[config.mk]
export PLATFORM = asap7
export DESIGN_NAME = alu_operand_stage
export DESIGN_NICKNAME = d
export VERILOG_FILES = /design/src/rtl/alu_operand_stage.sv
export SDC_FILE = /design/constraint.sdc
export NUM_CORES = 1
export LEC_CHECK = 0
export ABC_AREA = 1
export BUFFER_PORTS_ARGS = -buffer_cell BUFx2_ASAP7_75t_R
export CAP_MARGIN = 20
export CORE_ASPECT_RATIO = 1.5
export CORE_MARGIN = 1
export CORE_UTILIZATION = 50
export CORNER = WC
export CTS_CLUSTER_DIAMETER = 25
export DETAILED_ROUTE_END_ITERATION = 10
export HOLD_SLACK_MARGIN = 12.0
export PLACE_DENSITY = 0.84
export SYNTH_ARGS = -nofsm -noshare
export SYNTH_HDL_FRONTEND = slang
export SYNTH_SLANG_ARGS = --single-unit
[constraint.sdc]
# times in ps, capacitances in fF
create_clock -name clk -period 1240 [get_ports clk]
set_input_delay 0 -clock clk [delete_from_list [all_inputs] [get_ports clk]]
set_output_delay 0 -clock clk [all_outputs]
set_load 0.5 [all_outputs]
[src/rtl/alu_operand_stage.sv]
// ALU operand stage: it selects the operands, forwards results from EX/MEM, stalls on a
// load-use hazard, and registers the operand pair behind valid/ready. Define ALU_FWD_EN to enable forwarding.
module alu_operand_stage #(
    parameter int WIDTH   = 32,
    parameter int SHAMT_W = 5,
    parameter int REG_AW  = 5
) (
    input  logic               clk,
    input  logic               rst,
    input  logic               in_valid,
    output logic               in_ready,
    input  logic [1:0]         alu_src,
    input  logic [REG_AW-1:0]  rs_addr,
    input  logic [REG_AW-1:0]  rt_addr,
    input  logic [WIDTH-1:0]   rs_data,
    input  logic [WIDTH-1:0]   rt_data,
    input  logic [WIDTH-1:0]   ext_imm,
    input  logic [SHAMT_W-1:0] shamt,
    input  logic               ex_wr_en,
    input  logic [REG_AW-1:0]  ex_wr_addr,
    input  logic [WIDTH-1:0]   ex_wr_data,
    input  logic               mem_wr_en,
    input  logic [REG_AW-1:0]  mem_wr_addr,
    input  logic [WIDTH-1:0]   mem_wr_data,
    input  logic               ex_is_load,
    output logic               out_valid,
    input  logic               out_ready,
    output logic [WIDTH-1:0]   alu_a,
    output logic [WIDTH-1:0]   alu_b,
    output logic               hazard_stall,
    output logic               illegal_err,
    output logic [7:0]         illegal_cnt
);

    typedef enum logic [1:0] {
        SRC_R     = 2'b00,
        SRC_I     = 2'b01,
        SRC_ILL   = 2'b10,
        SRC_SHIFT = 2'b11
    } src_e;

    src_e src;
    logic use_rs, use_rt;
    logic ex_hit_rs, ex_hit_rt, mem_hit_rs, mem_hit_rt;
    logic [WIDTH-1:0] rs_val, rt_val;
    logic [WIDTH-1:0] op_a, op_b;
    logic is_illegal, accept;

    logic             out_valid_q, out_valid_d;
    logic [WIDTH-1:0] alu_a_q, alu_a_d, alu_b_q, alu_b_d;
    logic             illegal_err_q, illegal_err_d;
    logic [7:0]       illegal_cnt_q, illegal_cnt_d;

    assign src = src_e'(alu_src);

    // NOTE: every always_comb output gets a default first so no path can infer a latch.
    always_comb begin
        use_rs = 1'b0;
        use_rt = 1'b0;
        case (src)
            SRC_R:     begin use_rs = 1'b1; use_rt = 1'b1; end
            SRC_I:     use_rs = 1'b1;
            SRC_SHIFT: use_rt = 1'b1;
            default:   ;
        endcase
    end

    // Register 0 is hardwired, so a write aimed at it never matches a source.
    assign ex_hit_rs  = ex_wr_en  && (ex_wr_addr  == rs_addr) && (rs_addr != '0);
    assign ex_hit_rt  = ex_wr_en  && (ex_wr_addr  == rt_addr) && (rt_addr != '0);
    assign mem_hit_rs = mem_wr_en && (mem_wr_addr == rs_addr) && (rs_addr != '0);
    assign mem_hit_rt = mem_wr_en && (mem_wr_addr == rt_addr) && (rt_addr != '0);

`ifdef ALU_FWD_EN
    always_comb begin
        rs_val = rs_data;
        rt_val = rt_data;
        if (ex_hit_rs)       rs_val = ex_wr_data;
        else if (mem_hit_rs) rs_val = mem_wr_data;
        if (ex_hit_rt)       rt_val = ex_wr_data;
        else if (mem_hit_rt) rt_val = mem_wr_data;
    end

    // Only a load in EX is unresolvable; every other producer is forwarded.
    assign hazard_stall = in_valid & ex_is_load &
                          ((use_rs & ex_hit_rs) | (use_rt & ex_hit_rt));
`else
    logic unused_fwd;
    assign unused_fwd = ^{ex_wr_data, mem_wr_data, ex_is_load};

    assign rs_val = rs_data;
    assign rt_val = rt_data;

    // Without forwarding, any pending write to a used source must retire first.
    assign hazard_stall = in_valid &
                          ((use_rs & (ex_hit_rs | mem_hit_rs)) |
                           (use_rt & (ex_hit_rt | mem_hit_rt)));
`endif

    always_comb begin
        op_a       = '0;
        op_b       = '0;
        is_illegal = 1'b0;
        case (src)
            SRC_R:     begin op_a = rs_val; op_b = rt_val;        end
            SRC_I:     begin op_a = rs_val; op_b = ext_imm;       end
            SRC_SHIFT: begin op_a = rt_val; op_b = WIDTH'(shamt); end
            default:   is_illegal = 1'b1;
        endcase
    end

    assign in_ready = ~hazard_stall & (~out_valid_q | out_ready);
    assign accept   = in_valid & in_ready;

    always_comb begin
        out_valid_d   = out_valid_q;
        alu_a_d       = alu_a_q;
        alu_b_d       = alu_b_q;
        illegal_err_d = illegal_err_q;
        illegal_cnt_d = illegal_cnt_q;
        if (accept) begin
            out_valid_d = 1'b1;
            alu_a_d     = op_a;
            alu_b_d     = op_b;
            if (is_illegal) begin
                illegal_err_d = 1'b1;
                if (illegal_cnt_q != 8'hFF) illegal_cnt_d = illegal_cnt_q + 8'd1;
            end
        end else if (out_ready) begin
            out_valid_d = 1'b0;
        end
    end

    // NOTE: sequential state uses non-blocking assignments so every flop samples pre-edge values.
    always_ff @(posedge clk or posedge rst) begin
        if (rst) begin
            out_valid_q   <= 1'b0;
            alu_a_q       <= '0;
            alu_b_q       <= '0;
            illegal_err_q <= 1'b0;
            illegal_cnt_q <= 8'd0;
        end else begin
            out_valid_q   <= out_valid_d;
            alu_a_q       <= alu_a_d;
            alu_b_q       <= alu_b_d;
            illegal_err_q <= illegal_err_d;
            illegal_cnt_q <= illegal_cnt_d;
        end
    end

    assign out_valid   = out_valid_q;
    assign alu_a       = alu_a_q;
    assign alu_b       = alu_b_q;
    assign illegal_err = illegal_err_q;
    assign illegal_cnt = illegal_cnt_q;

endmodule
==> summary.json, run 1 <==
{
  "fin_skew": {"value": 6.513, "unit": "ps"},
  "synth_xor_xnor_area_share": {"value": 6.668, "unit": "%"},
  "drc_errors": {"value": 0},
  "register_clock_pin_slew_on_the_reported_worst_setup_and_hold_paths": {"value": 37, "unit": "ps"},
  "overflow": {"value": 0},
  "netlist_area": {"value": 73.03, "unit": "sq um"},
  "worstSetupStartpointType": {"value": "input port"},
  "design.die.area": {"value": 199.4, "unit": "sq um"},
  "final_net_count": {"value": 1210},
  "endpoint_kind": {"value": "flop"},
  "syn-instance-count": {"value": 497},
  "area_fraction_in_and_or_nand_and_nor_cells_after_synthesis": {"value": 21.98, "unit": "%"},
  "post_cts_resized": {"value": 0},
  "cp_max_stage_delay": {"value": 94, "unit": "ps"},
  "die-width": {"value": 11.87, "unit": "microns"},
  "placementRows": {"value": 54},
  "fmax": {"value": 1772, "unit": "MHz"},
  "worstPathRequired": {"value": 1326, "unit": "ps"},
  "r2r-end": {"value": "alu_b[10]$_DFFE_PP0P_"},
  "violations": {"value": "slew limit"},
  "setup_viol": {"value": 0},
  "finalHoldViolCount": {"value": 0},
  "synth.lib_cells_used.distinct": {"value": 30},
  "synth_compound_gate_area_share": {"value": 23.10, "unit": "%"},
  "postSynthRegisterBits": {"value": 74},
  "placed_area": {"value": 91.49, "unit": "sq um"},
  "critical_path.reg2reg.startpoint": {"value": "out_valid$_DFFE_PP0P_"},
  "detailroute.wirelength.m3": {"value": 1161, "unit": "microns"},
  "detail_route.iter0.violations": {"value": 124},
  "globalRouteTotalUtil": {"value": 11.90, "unit": "%"},
  "cts_setup_buffers": {"value": 0},
  "pre_cts_slack": {"value": 665.9, "unit": "ps"},
  "post-dp-hpwl": {"value": 1277, "unit": "microns"},
  "regToRegSetupSlack": {"value": 712, "unit": "ps"},
  "outcome": {"value": "finished, violations left"},
  "gp_routability_congestion": {"value": 0.5506},
  "final_core_area_utilization": {"value": 78.29, "unit": "%"},
  "first_global_vias": {"value": 6620},
  "timing.critical_path.mode_cell": {"value": "BUFx2_ASAP7_75t_R"},
  "drtPass1Iterations": {"value": 4},
  "clockBufferDepth": {"value": 2},
  "detail_route.wirelength": {"value": 2125, "unit": "microns"},
  "clk-insertion-delay-late": {"value": 92, "unit": "ps"},
  "layout_cell_share_with_drive_strength_beyond_1": {"value": 61.41, "unit": "%"},
  "core": {"value": 143.3, "unit": "sq um"},
  "timing.setup.critical_path_class": {"value": "in -> reg"},
  "clock-sinks": {"value": 74},
  "initial_utilization": {"value": 50.97, "unit": "%"},
  "post_synth_fa_ha_maj_area_fraction": {"value": 0, "unit": "%"},
  "htreeDepth": {"value": 3},
  "timing.max_slew.rel_slack": {"value": -1.271, "unit": "%"},
  "route.layer.m2.wl": {"value": 609, "unit": "microns"},
  "synthDominantAreaCellType": {"value": "DFFASRHQNx1_ASAP7_75t_R"},
  "first_pass_grt_wire_length": {"value": 3059, "unit": "microns"},
  "cts_bufs_inserted": {"value": 9},
  "slew_at_the_pin_closest_to_its_max_slew_limit": {"value": 324.1, "unit": "ps"},
  "finalWorstSetupSlack": {"value": 675.7, "unit": "ps"},
  "route.vias.total": {"value": 6797},
  "final_design_area_no_fill": {"value": 112.2, "unit": "sq um"},
  "crit_end": {"value": "alu_b[10]$_DFFE_PP0P_"},
  "yosys_warnings": {"value": 1},
  "place.port_buffers": {"value": 204},
  "tritoncts_clock_tree": {"value": "done"},
  "route.detailed.vias_per_inst": {"value": 6.020},
  "routed-wl-m4": {"value": 225, "unit": "microns"},
  "ys_seq_area_share": {"value": 38.41, "unit": "%"},
  "avgSynthCellArea": {"value": 0.1469, "unit": "sq um"},
  "synth_comb_area_leader": {"value": "compound AO/OA/AOI/OAI gates"},
  "cts-hold-fix-buffers": {"value": 176},
  "p_leak": {"value": 1.181, "unit": "uW"},
  "die-height": {"value": 16.80, "unit": "microns"},
  "min_period": {"value": 564.3, "unit": "ps"},
  "worst_hold_path_type": {"value": "in -> reg"},
  "unrepaired_setup_endpoints_after_global_routing": {"value": "no"},
  "maxSlewViolCount": {"value": 19},
  "antenna_cells": {"value": 0},
  "crit_path_top_delay_cell": {"value": "BUFx6f_ASAP7_75t_R"},
  "dr.max_layer_used": {"value": "M5"},
  "route.antenna.remaining_nets": {"value": 0},
  "cap_viol_max_count": {"value": 0},
  "grt_start_max_net_pins": {"value": 74},
  "pin_count": {"value": 270},
  "area_growth_from_synthesis_to_layout": {"value": 53.60, "unit": "%"},
  "yosys.area.top_type_share": {"value": 38.41, "unit": "%"},
  "routed_wire_length_per_instance": {"value": 1.882, "unit": "microns"},
  "setup.worst_path.start": {"value": "alu_src[0]"},
  "cp.arrival": {"value": 650, "unit": "ps"},
  "critical_path.cell_chain": {"value": "BUFx2 -> BUFx2 -> NOR2x1 -> BUFx2 -> INVx1 -> AO22x2 -> INVx2 -> OAI21x1 -> NAND2x2 -> NOR3x2 -> BUFx6f -> NOR2x2 -> AO21x2 -> BUFx2"},
  "critical_path.max_fanout": {"value": 73},
  "root_buffer": {"value": "BUFx4_ASAP7_75t_R"},
  "synth_top_cells_by_area": {"value": "DFFASRHQNx1_ASAP7_75t_R (38%), AO22x1_ASAP7_75t_R (11%), NOR2x2_ASAP7_75t_R (11%), AO21x2_ASAP7_75t_R (7.8%), INVx1_ASAP7_75t_R (5.1%)"},
  "worstRegToRegCells": {"value": 6},
  "vdd_drop_max": {"value": 0.6878, "unit": "mV"},
  "layout_worst_path_cycle_share": {"value": 45.51, "unit": "%"},
  "pwr_density_cell": {"value": 1593, "unit": "nW/um^2"},
  "finalSetupTns": {"value": 0, "unit": "ps"}
}
## cell families after synthesis
logic type,after synthesis
buffers and inverters,115
AO/OA/AOI/OAI,146
AND/OR/NAND/NOR,131
flip-flops,74
other,1
XOR/XNOR,30
## synth_stat cells
cell and n:
AND2x2_ASAP7_75t_R 2, AND2x4_ASAP7_75t_R 2, AND3x1_ASAP7_75t_R 5, AO21x1_ASAP7_75t_R 12
AO21x2_ASAP7_75t_R 56, AO221x1_ASAP7_75t_R 3, AO22x1_ASAP7_75t_R 61, AO22x2_ASAP7_75t_R 1
AOI21x1_ASAP7_75t_R 3, BUFx12f_ASAP7_75t_R 6, BUFx2_ASAP7_75t_R 15, BUFx3_ASAP7_75t_R 3
BUFx4f_ASAP7_75t_R 1, BUFx6f_ASAP7_75t_R 1, DFFASRHQNx1_ASAP7_75t_R 74, INVx1_ASAP7_75t_R 85
INVx2_ASAP7_75t_R 4, NAND2x1_ASAP7_75t_R 13, NAND2x2_ASAP7_75t_R 3, NAND3x1_ASAP7_75t_R 11
NOR2x1_ASAP7_75t_R 37, NOR2x2_ASAP7_75t_R 54, NOR3x1_ASAP7_75t_R 2, NOR3x2_ASAP7_75t_R 1
OAI21x1_ASAP7_75t_R 10, OR3x1_ASAP7_75t_R 1, TIEHIx1_ASAP7_75t_R 1, XNOR2x2_ASAP7_75t_R 5
XOR2x1_ASAP7_75t_R 4, XOR2x2_ASAP7_75t_R 21
## how the worst min path moves through the flow
stage	to	depth (start not counted)	startpoint	slack [ps]
after CTS	alu_b[9]$_DFFE_PP0P_	3	ext_imm[9]	-34
final	alu_b[20]$_DFFE_PP0P_	5	ext_imm[20]	17
after detailed placement	out_valid$_DFFE_PP0P_	2	in_valid	44
after floorplan	out_valid$_DFFE_PP0P_	1	in_valid	10
after global placement	out_valid$_DFFE_PP0P_	2	in_valid	42
after global routing	alu_a[6]$_DFFE_PP0P_	5	rs_data[6]	13
## final cells by class
type	instances	area (sq um)
Multi-Input combinational cell	307	37.79
Timing Repair Buffer	461	33.72
Fill cell	573	31.11
Sequential cell	74	28.05
Inverter	89	3.980
Tie cell	74	3.237
Tap cell	108	3.149
Clock buffer	11	1.327
Clock inverter	5	0.9185
## power by group
group | internal (uW) | total (uW) | switching [uW]
clock | 17.6 | 38.9 | 21.3
combinational | 44.4 | 77.4 | 32.0
sequential | 53.3 | 62.4 | 8.96
total | 115 | 179 | 62.2
## cell usage in the layout (no fill, tap or decap), types with 2 or more instances in the layout
cell type / count
CKINVDCx5p33_ASAP7_75t_R: 2
BUFx10_ASAP7_75t_R: 2
NOR2x1_ASAP7_75t_R: 37
INVx3_ASAP7_75t_R: 2
NAND3x1_ASAP7_75t_R: 11
BUFx4_ASAP7_75t_R: 9
NOR3x1_ASAP7_75t_R: 2
NOR2x2_ASAP7_75t_R: 54
NAND2x2_ASAP7_75t_R: 3
AND3x1_ASAP7_75t_R: 5
DFFASRHQNx1_ASAP7_75t_R: 74
AND2x2_ASAP7_75t_R: 2
INVx1_ASAP7_75t_R: 84
XOR2x2_ASAP7_75t_R: 21
AND2x4_ASAP7_75t_R: 2
AO21x2_ASAP7_75t_R: 56
INVx2_ASAP7_75t_R: 4
AO22x1_ASAP7_75t_R: 61
XOR2x1_ASAP7_75t_R: 4
AO21x1_ASAP7_75t_R: 12
TIEHIx1_ASAP7_75t_R: 74
OAI21x1_ASAP7_75t_R: 10
AO221x1_ASAP7_75t_R: 3
INVx5_ASAP7_75t_R: 2
BUFx2_ASAP7_75t_R: 459
NAND2x1_ASAP7_75t_R: 13
XNOR2x2_ASAP7_75t_R: 5
AOI21x1_ASAP7_75t_R: 3
## worst max-delay path: cells and delay by family
family / cells / cell delay, ps
compound gates: 3 / 107
simple gates: 4 / 148
buf+inv: 7 / 314
## sequential cells by signal, summed over array words and instances (netlist names)
name,cells
illegal_err,1
alu_a,32
illegal_cnt,8
out_valid,1
alu_b,32
## through the flow
stage                     hold slack (ps)  total power (uW)  instances
after detailed placement            43.87             123.2        860
after global routing                12.73             184.5       1129
after CTS                          -33.72             172.1       1052
after global placement              41.56             121.9        860
final                               16.82             178.7       1129
after floorplan                     10.04             104.5        570
## per-layer routing
layer	vias to the layer above	GRT usage, %
M1	2570	-
M2	3581	22.22
M7	-	0
M5	0	4.663
M3	511	26.86
M6	0	0
M4	135	3.878
Power figures use the tool's default switching activity.
==> run 2, diff against run 1 <==
Settings changed: ABC_AREA 1 to 0, CORE_UTILIZATION 50 to 44, PLACE_DENSITY 0.84 to 0.8.
Clock period 1240 ps to 490 ps, I/O delays scaled along.
==> run 2 against run 1 <==
- the flow now finishes without violations
- first-iteration DRC count increased by 51%
- critical path depth is 8 lower
- power up 150%
- routed wire length is 1.9% higher
- critical endpoint is now alu_a[10]$_DFFE_PP0P_
- largest cell class is now buffers
==> summary.json, run 2 <==
{
  "outcome": {"value": "finished, final reports clean", "change": "was finished, violations left"},
  "pwr_density_cell": {"value": 4243, "unit": "nW/um^2", "change": "was 1593 nW/um^2"},
  "timing.max_slew.rel_slack": {"value": 25.73, "unit": "%", "change": "was -1.271%"},
  "worstPathRequired": {"value": 554, "unit": "ps", "change": "was 1326 ps"},
  "placementRows": {"value": 56, "change": "was 54"},
  "first_global_vias": {"value": 6669, "change": "was 6620"},
  "min_period": {"value": 480.9, "unit": "ps"},
  "nFillCells": {"value": 716, "change": "was 573"},
  "endpoint_kind": {"value": "flop", "change": "unchanged"},
  "htreeDepth": {"value": 3, "change": "unchanged"},
  "slew_at_the_pin_closest_to_its_max_slew_limit": {"value": 237.7, "unit": "ps", "change": "was 324.1 ps"},
  "drc_errors": {"value": 0, "change": "unchanged"},
  "most_common_library_cell_in_the_layout_ignoring_fill_and_taps": {"value": "BUFx2_ASAP7_75t_R", "change": "unchanged"},
  "clockBufferDepth": {"value": 2, "change": "unchanged"},
  "first_pass_grt_wire_length": {"value": 3197, "unit": "microns", "change": "was 3059 microns"},
  "routed_wire_length_per_instance": {"value": 1.996, "unit": "microns", "change": "was 1.882 microns"},
  "cp.arrival": {"value": 545, "unit": "ps", "change": "was 650 ps"},
  "final_net_count": {"value": 1162, "change": "was 1210"},
  "initial_utilization": {"value": 44.95, "unit": "%", "change": "was 50.97%"},
  "layout.area.seq": {"value": 28.05, "unit": "sq um", "change": "unchanged"},
  "cts_bufs_inserted": {"value": 9, "change": "unchanged"},
  "multi_input_comb_area": {"value": 31.17, "unit": "sq um", "change": "was 37.79 sq um"},
  "globalRouteTotalUtil": {"value": 11.63, "unit": "%", "change": "was 11.90%"},
  "post-dp-hpwl": {"value": 1444, "unit": "microns", "change": "was 1277 microns"},
  "avgSynthCellArea": {"value": 0.1442, "unit": "sq um", "change": "was 0.1469 sq um"},
  "critical_path.cell_chain": {"value": "OAI21x1 -> BUFx4 -> AO221x1 -> BUFx2 -> OA22x2 -> BUFx2", "change": "was BUFx2 -> BUFx2 -> NOR2x1 -> BUFx2 -> INVx1 -> AO22x2 -> INVx2 -> OAI21x1 -> NAND2x2 -> NOR3x2 -> BUFx6f -> NOR2x2 -> AO21x2 -> BUFx2"},
  "ys_seq_area_share": {"value": 40.44, "unit": "%", "change": "was 38.41%"},
  "syn-instance-count": {"value": 481, "change": "was 497"},
  "synth_most_common_cell": {"value": "INVx1_ASAP7_75t_R", "change": "unchanged"},
  "cap_viol_max_count": {"value": 0, "change": "unchanged"},
  "finalHoldViolCount": {"value": 0, "change": "unchanged"},
  "core": {"value": 154.3, "unit": "sq um", "change": "was 143.3 sq um"},
  "yosys.area.top_type_share": {"value": 40.44, "unit": "%", "change": "was 38.41%"},
  "clk-insertion-delay-late": {"value": 91, "unit": "ps", "change": "was 92 ps"},
  "detail_route.iter0.violations": {"value": 187, "change": "was 124"},
  "detail_route.wirelength": {"value": 2166, "unit": "microns", "change": "was 2125 microns"},
  "netlist_area": {"value": 69.37, "unit": "sq um", "change": "was 73.03 sq um"},
  "p_leak": {"value": 1.036, "unit": "uW", "change": "was 1.181 uW"},
  "asyncSetResetFlopFracSynth": {"value": 100.0, "unit": "%", "change": "unchanged"},
  "synth.lib_cells_used.distinct": {"value": 30, "change": "unchanged"},
  "pin_count": {"value": 270, "change": "unchanged"},
  "worst_path_dominant_cell_family": {"value": "buffers and inverters", "change": "unchanged"},
  "total_power": {"value": 445.7, "unit": "uW", "change": "was 178.7 uW"},
  "overflow": {"value": 0, "change": "unchanged"},
  "timing.setup.critical_path_class": {"value": "reg -> reg", "change": "was in -> reg"},
  "route.antenna.remaining_nets": {"value": 0, "change": "unchanged"},
  "gp_routability_congestion": {"value": 0.5763, "change": "was 0.5506"},
  "setup_viol": {"value": 0, "change": "unchanged"},
  "clock-sinks": {"value": 74, "change": "unchanged"},
  "die-width": {"value": 12.25, "unit": "microns", "change": "was 11.87 microns"},
  "fmax": {"value": 2079, "unit": "MHz"},
  "synthTopCellsByCount": {"value": "INVx1_ASAP7_75t_R (105), DFFASRHQNx1_ASAP7_75t_R (74), AO221x1_ASAP7_75t_R (37), OA22x2_ASAP7_75t_R (37), OR3x1_ASAP7_75t_R (33)", "change": "was INVx1_ASAP7_75t_R (85), DFFASRHQNx1_ASAP7_75t_R (74), AO22x1_ASAP7_75t_R (61)"},
  "unrepaired_setup_endpoints_after_global_routing": {"value": "no", "change": "unchanged"},
  "route.detailed.vias_per_inst": {"value": 6.357, "change": "was 6.020"},
  "synthDominantAreaCellType": {"value": "DFFASRHQNx1_ASAP7_75t_R", "change": "unchanged"},
  "area_growth_from_synthesis_to_layout": {"value": 51.41, "unit": "%", "change": "was 53.60%"},
  "vdd_drop_max": {"value": 1.604, "unit": "mV", "change": "was 0.6878 mV"},
  "postSynthRegisterBits": {"value": 74, "change": "unchanged"},
  "crit_path_top_delay_cell": {"value": "DFFASRHQNx1_ASAP7_75t_R", "change": "was BUFx6f_ASAP7_75t_R"},
  "layout_cell_share_with_drive_strength_beyond_1": {"value": 57.14, "unit": "%", "change": "was 61.41%"},
  "critical_path.max_fanout": {"value": 64, "change": "was 73"},
  "design.die.area": {"value": 212.9, "unit": "sq um", "change": "was 199.4 sq um"},
  "drtPass1Iterations": {"value": 5, "change": "was 4"},
  "timing.critical_path.mode_cell": {"value": "BUFx2_ASAP7_75t_R", "change": "unchanged"},
  "maxSlewViolCount": {"value": 0, "change": "was 19"},
  "cp_buf_inv_count": {"value": 3, "change": "was 7"},
  "register_clock_pin_slew_on_the_reported_worst_setup_and_hold_paths": {"value": 36, "unit": "ps", "change": "was 37 ps"},
  "layout_worst_path_cycle_share": {"value": 98.15, "unit": "%"},
  "worst_hold_path_type": {"value": "in -> reg", "change": "unchanged"},
  "place.port_buffers": {"value": 204, "change": "unchanged"},
  "fin_skew": {"value": 5.539, "unit": "ps", "change": "was 6.513 ps"},
  "tritoncts_clock_tree": {"value": "done", "change": "unchanged"},
  "grt_start_max_net_pins": {"value": 65, "change": "was 74"},
  "route.vias.total": {"value": 6897, "change": "was 6797"},
  "layout_common_cells": {"value": "BUFx2_ASAP7_75t_R (434), INVx1_ASAP7_75t_R (103), DFFASRHQNx1_ASAP7_75t_R (74), TIEHIx1_ASAP7_75t_R (74)", "change": "was BUFx2_ASAP7_75t_R (459), INVx1_ASAP7_75t_R (84), DFFASRHQNx1_ASAP7_75t_R (74), TIEHIx1_ASAP7_75t_R (74), AO22x1_ASAP7_75t_R (61)"},
  "antenna_cells": {"value": 0, "change": "unchanged"},
  "cp_max_stage_delay": {"value": 126, "unit": "ps", "change": "was 94 ps"},
  "die-height": {"value": 17.38, "unit": "microns", "change": "was 16.80 microns"},
  "synth_flop_cell": {"value": "DFFASRHQNx1_ASAP7_75t_R", "change": "unchanged"},
  "root_buffer": {"value": "BUFx4_ASAP7_75t_R", "change": "unchanged"},
  "synth_top_cells_by_area": {"value": "DFFASRHQNx1_ASAP7_75t_R (40%), AO221x1_ASAP7_75t_R (7.8%), OA22x2_ASAP7_75t_R (7.8%), INVx1_ASAP7_75t_R (6.6%), OAI22x1_ASAP7_75t_R (5.9%)", "change": "was DFFASRHQNx1_ASAP7_75t_R (38%), AO22x1_ASAP7_75t_R (11%), NOR2x2_ASAP7_75t_R (11%), AO21x2_ASAP7_75t_R (7.8%), INVx1_ASAP7_75t_R (5.1%)"},
  "worstSetupStartpointType": {"value": "flop", "change": "was input port"},
  "yosys_warnings": {"value": 1, "change": "unchanged"},
  "finalSetupTns": {"value": 0, "unit": "ps", "change": "unchanged"}
}
run 2: kinds of logic after synthesis:
| kind of cell | count (synthesis) | share of synthesized area [%] |
|---|---|---|
| buf+inv | 148 | 14.56 |
| other cells | 1 | 0.06305 |
| compound gates | 150 | 28.84 |
| simple gates | 90 | 11.69 |
| flops | 74 | 40.44 |
| xor+xnor | 18 | 4.414 |
run 2: final cells by class:
class / count / area share [%]
Tap cell: 112 / 3.109
Tie cell: 74 / 3.082
Clock buffer: 12 / 1.430
Multi-Input combinational cell: 258 / 29.68
Inverter: 109 / 4.636
Timing Repair Buffer: 442 / 31.00
Sequential cell: 74 / 26.71
Clock inverter: 4 / 0.3609
run 2: final timing paths:
check	start	end	slack, ps	cells past startpoint
min	ext_imm[7]	alu_b[7]$_DFFE_PP0P_	14	6
min reg2reg	alu_b[12]$_DFFE_PP0P_	alu_b[12]$_DFFE_PP0P_	82	1
min in group asynchronous	rst	alu_a[24]$_DFFE_PP0P_	18	5
max in group asynchronous	rst	illegal_cnt[6]$_DFFE_PP0P_	327	6
max	out_valid$_DFFE_PP0P_	alu_a[10]$_DFFE_PP0P_	9	6
max reg2reg	out_valid$_DFFE_PP0P_	alu_a[10]$_DFFE_PP0P_	9	6
run 2: through the flow:
stage          cell area (sq um)  hold slack, ps  utilization, %  worst slack, ps  instances
2_1_floorplan              72.56          -10.36               -            107.6        554
3_3_place_gp               86.81           25.39           56.25            80.29        845
4_1_cts                    101.4          -33.39           65.69            14.35       1035
5_1_grt                    105.0           12.71           68.07            2.649       1085
3_5_place_dp               86.81           27.55           56.25            70.44        845
6_report                   105.0           13.53           68.07            9.059       1085
run 2: metal layers:
layer,routed length (microns),vias to the layer above,global-route usage (%)
M2,601,3597,21.01
M7,0,-,0
M1,-,2529,-
M5,163,0,5.269
M3,1148,615,26.18
M6,0,0,0
M4,254,156,3.916
run 2: worst register-to-register path, delay by kind of cell (launching register included):
family	cells	stage delay (ps)
AOI/OAI and AO/OA	3	164
buffers and inverters	3	163
DFF	1	126
run 2: power breakdown:
part	internal (uW)	leakage, uW	switching [uW]
logic	102	0.824	76.0
registers	150	0.178	15.4
clock network	48.3	0.0330	52.4
run 2: what timing repair did:
action                     CTS  global route
setup endpoints to repair    0            15
hold buffers               174            50
setup buffers                0             0
hold endpoints to repair   118            21
gates resized for setup      0             1
==> run 3, diff against run 2 <==
Settings changed: GPL_TIMING_DRIVEN set to 0.
==> run 3 against run 2 <==
- worst hold slack improved by 3.7 ps
- non-clock buffer count is 23 higher
- sequential share of layout area down 0.98 points
- flip-flop and latch count unchanged
- clock skew shrank 1.0 ps
- critical path depth grew 1
- die area unchanged
- register-to-register slack gained 40 ps
- core utilization rose by 2.6 points
- combinational power up 5%
- via count rose by 2.9%
==> summary.json, run 3 (synthesized netlist as in run 2, its figures left out) <==
{
  "outcome": {"value": "finished, final reports clean", "change": "unchanged"},
  "route.detailed.vias_per_inst": {"value": 6.408, "change": "was 6.357"},
  "first_pass_grt_wire_length": {"value": 3374, "unit": "microns", "change": "was 3197 microns"},
  "detailroute.wirelength.m3": {"value": 1183, "unit": "microns", "change": "was 1148 microns"},
  "cap_viol_max_count": {"value": 0, "change": "unchanged"},
  "dr.max_layer_used": {"value": "M5", "change": "unchanged"},
  "regToRegSetupSlack": {"value": 50, "unit": "ps", "change": "was 9 ps"},
  "most_common_library_cell_in_the_layout_ignoring_fill_and_taps": {"value": "BUFx2_ASAP7_75t_R", "change": "unchanged"},
  "final_design_area_no_fill": {"value": 109.0, "unit": "sq um", "change": "was 105.0 sq um"},
  "htreeDepth": {"value": 3, "change": "unchanged"},
  "maxSlewViolCount": {"value": 0, "change": "unchanged"},
  "core": {"value": 154.3, "unit": "sq um", "change": "unchanged"},
  "fmax": {"value": 2270, "unit": "MHz", "change": "was 2079 MHz"},
  "drtPass1Iterations": {"value": 4, "change": "was 5"},
  "antenna_cells": {"value": 0, "change": "unchanged"},
  "clk-insertion-delay-late": {"value": 91, "unit": "ps", "change": "about the same"},
  "clock_network_fraction_of_total_power": {"value": 20.2, "unit": "%", "change": "was 22.6%"},
  "layout.area.seq": {"value": 28.05, "unit": "sq um", "change": "unchanged"},
  "unrepaired_setup_endpoints_after_global_routing": {"value": "no", "change": "unchanged"},
  "share_of_total_power_consumed_by_net_switching": {"value": 32.10, "unit": "%", "change": "was 32.26%"},
  "finalSetupTns": {"value": 0, "unit": "ps", "change": "unchanged"},
  "internal_power": {"value": 300.5, "unit": "uW", "change": "was 300.9 uW"},
  "finalHoldViolCount": {"value": 0, "change": "unchanged"},
  "fin_skew": {"value": 4.516, "unit": "ps", "change": "was 5.539 ps"},
  "grt_start_max_net_pins": {"value": 32, "change": "was 65"},
  "worstPathRequired": {"value": 553, "unit": "ps", "change": "was 554 ps"},
  "switching_power": {"value": 142.6, "unit": "uW", "change": "was 143.8 uW"},
  "routed_wire_length_per_instance": {"value": 2.042, "unit": "microns", "change": "was 1.996 microns"},
  "first_global_vias": {"value": 7027, "change": "was 6669"},
  "register_clock_pin_slew_on_the_reported_worst_setup_and_hold_paths": {"value": 35, "unit": "ps", "change": "was 36 ps"},
  "r2r-end": {"value": "alu_a[9]$_DFFE_PP0P_", "change": "was alu_a[10]$_DFFE_PP0P_"},
  "layout_worst_path_cycle_share": {"value": 89.89, "unit": "%", "change": "was 98.15%"},
  "overflow": {"value": 0, "change": "unchanged"},
  "p_leak": {"value": 1.159, "unit": "uW", "change": "was 1.036 uW"},
  "area_growth_from_synthesis_to_layout": {"value": 57.15, "unit": "%", "change": "was 51.41%"},
  "gp_routability_congestion": {"value": 0.5948, "change": "was 0.5763"},
  "slew_at_the_pin_closest_to_its_max_slew_limit": {"value": 132.9, "unit": "ps", "change": "was 237.7 ps"},
  "cts_bufs_inserted": {"value": 9, "change": "unchanged"},
  "initial_utilization": {"value": 44.95, "unit": "%", "change": "unchanged"},
  "pin_count": {"value": 270, "change": "unchanged"},
  "clock-sinks": {"value": 74, "change": "unchanged"},
  "routed-wl-m4": {"value": 260, "unit": "microns", "change": "was 254 microns"},
  "design.die.area": {"value": 212.9, "unit": "sq um", "change": "unchanged"},
  "layout_cell_share_with_drive_strength_beyond_1": {"value": 57.99, "unit": "%", "change": "was 57.14%"},
  "detail_route.wirelength": {"value": 2260, "unit": "microns", "change": "was 2166 microns"},
  "worst_hold_path_type": {"value": "in -> reg", "change": "unchanged"},
  "drc_errors": {"value": 0, "change": "unchanged"},
  "route.vias.total": {"value": 7094, "change": "was 6897"},
  "globalRouteTotalUtil": {"value": 12.53, "unit": "%", "change": "was 11.63%"},
  "root_buffer": {"value": "BUFx4_ASAP7_75t_R", "change": "unchanged"},
  "die-height": {"value": 17.38, "unit": "microns", "change": "unchanged"},
  "timing.setup.critical_path_class": {"value": "reg -> reg", "change": "unchanged"},
  "worst_hold_startpoint": {"value": "ext_imm[8]", "change": "was ext_imm[7]"},
  "vdd_drop_max": {"value": 1.881, "unit": "mV", "change": "was 1.604 mV"},
  "post-dp-hpwl": {"value": 1592, "unit": "microns", "change": "was 1444 microns"},
  "worstSetupStartpointType": {"value": "flop", "change": "unchanged"},
  "route.layer.m2.wl": {"value": 631, "unit": "microns", "change": "was 601 microns"},
  "min_period": {"value": 440.5, "unit": "ps", "change": "was 480.9 ps"},
  "crit_end": {"value": "alu_a[9]$_DFFE_PP0P_", "change": "was alu_a[10]$_DFFE_PP0P_"},
  "placementRows": {"value": 56, "change": "unchanged"},
  "timing.max_slew.rel_slack": {"value": 58.46, "unit": "%", "change": "was 25.73%"},
  "critical_path.reg2reg.startpoint": {"value": "out_valid$_DFFE_PP0P_", "change": "unchanged"},
  "die-width": {"value": 12.25, "unit": "microns", "change": "unchanged"},
  "place.port_buffers": {"value": 202, "change": "was 204"},
  "nFillCells": {"value": 715, "change": "was 716"},
  "endpoint_kind": {"value": "flop", "change": "unchanged"},
  "setup.worst_path.start": {"value": "out_valid$_DFFE_PP0P_", "change": "unchanged"},
  "clockBufferDepth": {"value": 2, "change": "unchanged"},
  "detail_route.iter0.violations": {"value": 191, "change": "was 187"},
  "route.antenna.remaining_nets": {"value": 0, "change": "unchanged"},
  "comb_power_share": {"value": 42.4, "unit": "%", "change": "was 40.2%"},
  "post_cts_resized": {"value": 0, "change": "unchanged"},
  "cp.arrival": {"value": 503, "unit": "ps", "change": "was 545 ps"},
  "seq_power_share": {"value": 37.4, "unit": "%", "change": "was 37.2%"},
  "multi_input_comb_area": {"value": 31.17, "unit": "sq um", "change": "unchanged"},
  "setup_viol": {"value": 0, "change": "unchanged"},
  "worstRegToRegCells": {"value": 7, "change": "was 6"},
  "critical_path.max_fanout": {"value": 10, "change": "was 64"},
  "final_net_count": {"value": 1185, "change": "was 1162"},
  "layout_common_cells": {"value": "BUFx2_ASAP7_75t_R (448), INVx1_ASAP7_75t_R (104), DFFASRHQNx1_ASAP7_75t_R (74), TIEHIx1_ASAP7_75t_R (74)", "change": "was BUFx2_ASAP7_75t_R (434), INVx1_ASAP7_75t_R (103), DFFASRHQNx1_ASAP7_75t_R (74), TIEHIx1_ASAP7_75t_R (74)"},
  "placed_area": {"value": 91.23, "unit": "sq um", "change": "was 86.81 sq um"},
  "pwr_density_cell": {"value": 4075, "unit": "nW/um^2", "change": "was 4243 nW/um^2"},
  "tritoncts_clock_tree": {"value": "done", "change": "unchanged"}
}
[run 3: worst min-delay path by stage]
stage                            endpoint  cells after the start
floorplan           out_valid$_DFFE_PP0P_                      1
global placement    out_valid$_DFFE_PP0P_                      2
detailed placement  out_valid$_DFFE_PP0P_                      2
CTS                 out_valid$_DFFE_PP0P_                      4
global route         alu_b[8]$_DFFE_PP0P_                      6
finish               alu_b[8]$_DFFE_PP0P_                      6
[run 3: cell type report]
cell class	count	area share (%)
repair buffers	426	28.94
multi-input cells	258	28.59
flip-flops and latches	74	25.73
plain buffers	39	4.841
inverters	109	4.454
well taps	112	2.996
tie cells	74	2.969
clock buffers	11	1.190
clock inverters	4	0.2809
[run 3: worst max-delay path, stage by stage (launching register included)]
cell                     delay (ps)
DFFASRHQNx1_ASAP7_75t_R         124
OAI21x1_ASAP7_75t_R              36
BUFx2_ASAP7_75t_R                59
BUFx2_ASAP7_75t_R                60
AO221x1_ASAP7_75t_R              45
BUFx2_ASAP7_75t_R                30
OA22x2_ASAP7_75t_R               30
BUFx2_ASAP7_75t_R                24
[run 3: layer usage]
| metal | GRT usage (%) | vias to the layer above |
|---|---|---|
| M7 | 0 | - |
| M6 | 0 | 0 |
| M5 | 6.663 | 0 |
| M4 | 4.518 | 176 |
| M3 | 27.53 | 691 |
| M2 | 22.32 | 3651 |
| M1 | - | 2576 |
[run 3: metrics by stage]
stage | total power (uW) | hold slack [ps] | util [%] | instances | worst slack [ps]
6_report | 444.2 | 17.27 | 70.64 | 1107 | 49.53
5_1_grt | 458.3 | 12.46 | 70.64 | 1107 | 37.43
3_5_place_dp | 321.7 | 24.73 | 59.12 | 870 | 79.43
3_3_place_gp | 317.5 | 25.43 | 58.68 | 868 | 30.86
4_1_cts | 436.4 | -34.07 | 68.71 | 1066 | 59.10
2_1_floorplan | 261.3 | -10.36 | - | 554 | 107.6
[run 3: timing repair]
item	4_1_cts	5_1_grt
endpoints found under the hold margin	142	19
hold buffers	181	41
setup buffers	0	0
endpoints found under the setup margin	0	0
[run 3: power groups by stage]
stage          Combinational [uW]  Sequential (uW)  Clock, uW
3_5_place_dp                  153              169          0
6_report                      188              166       89.6
4_1_cts                       180              166       90.3
2_1_floorplan                94.2              167          0
5_1_grt                       197              168       93.8
3_3_place_gp                  149              169          0
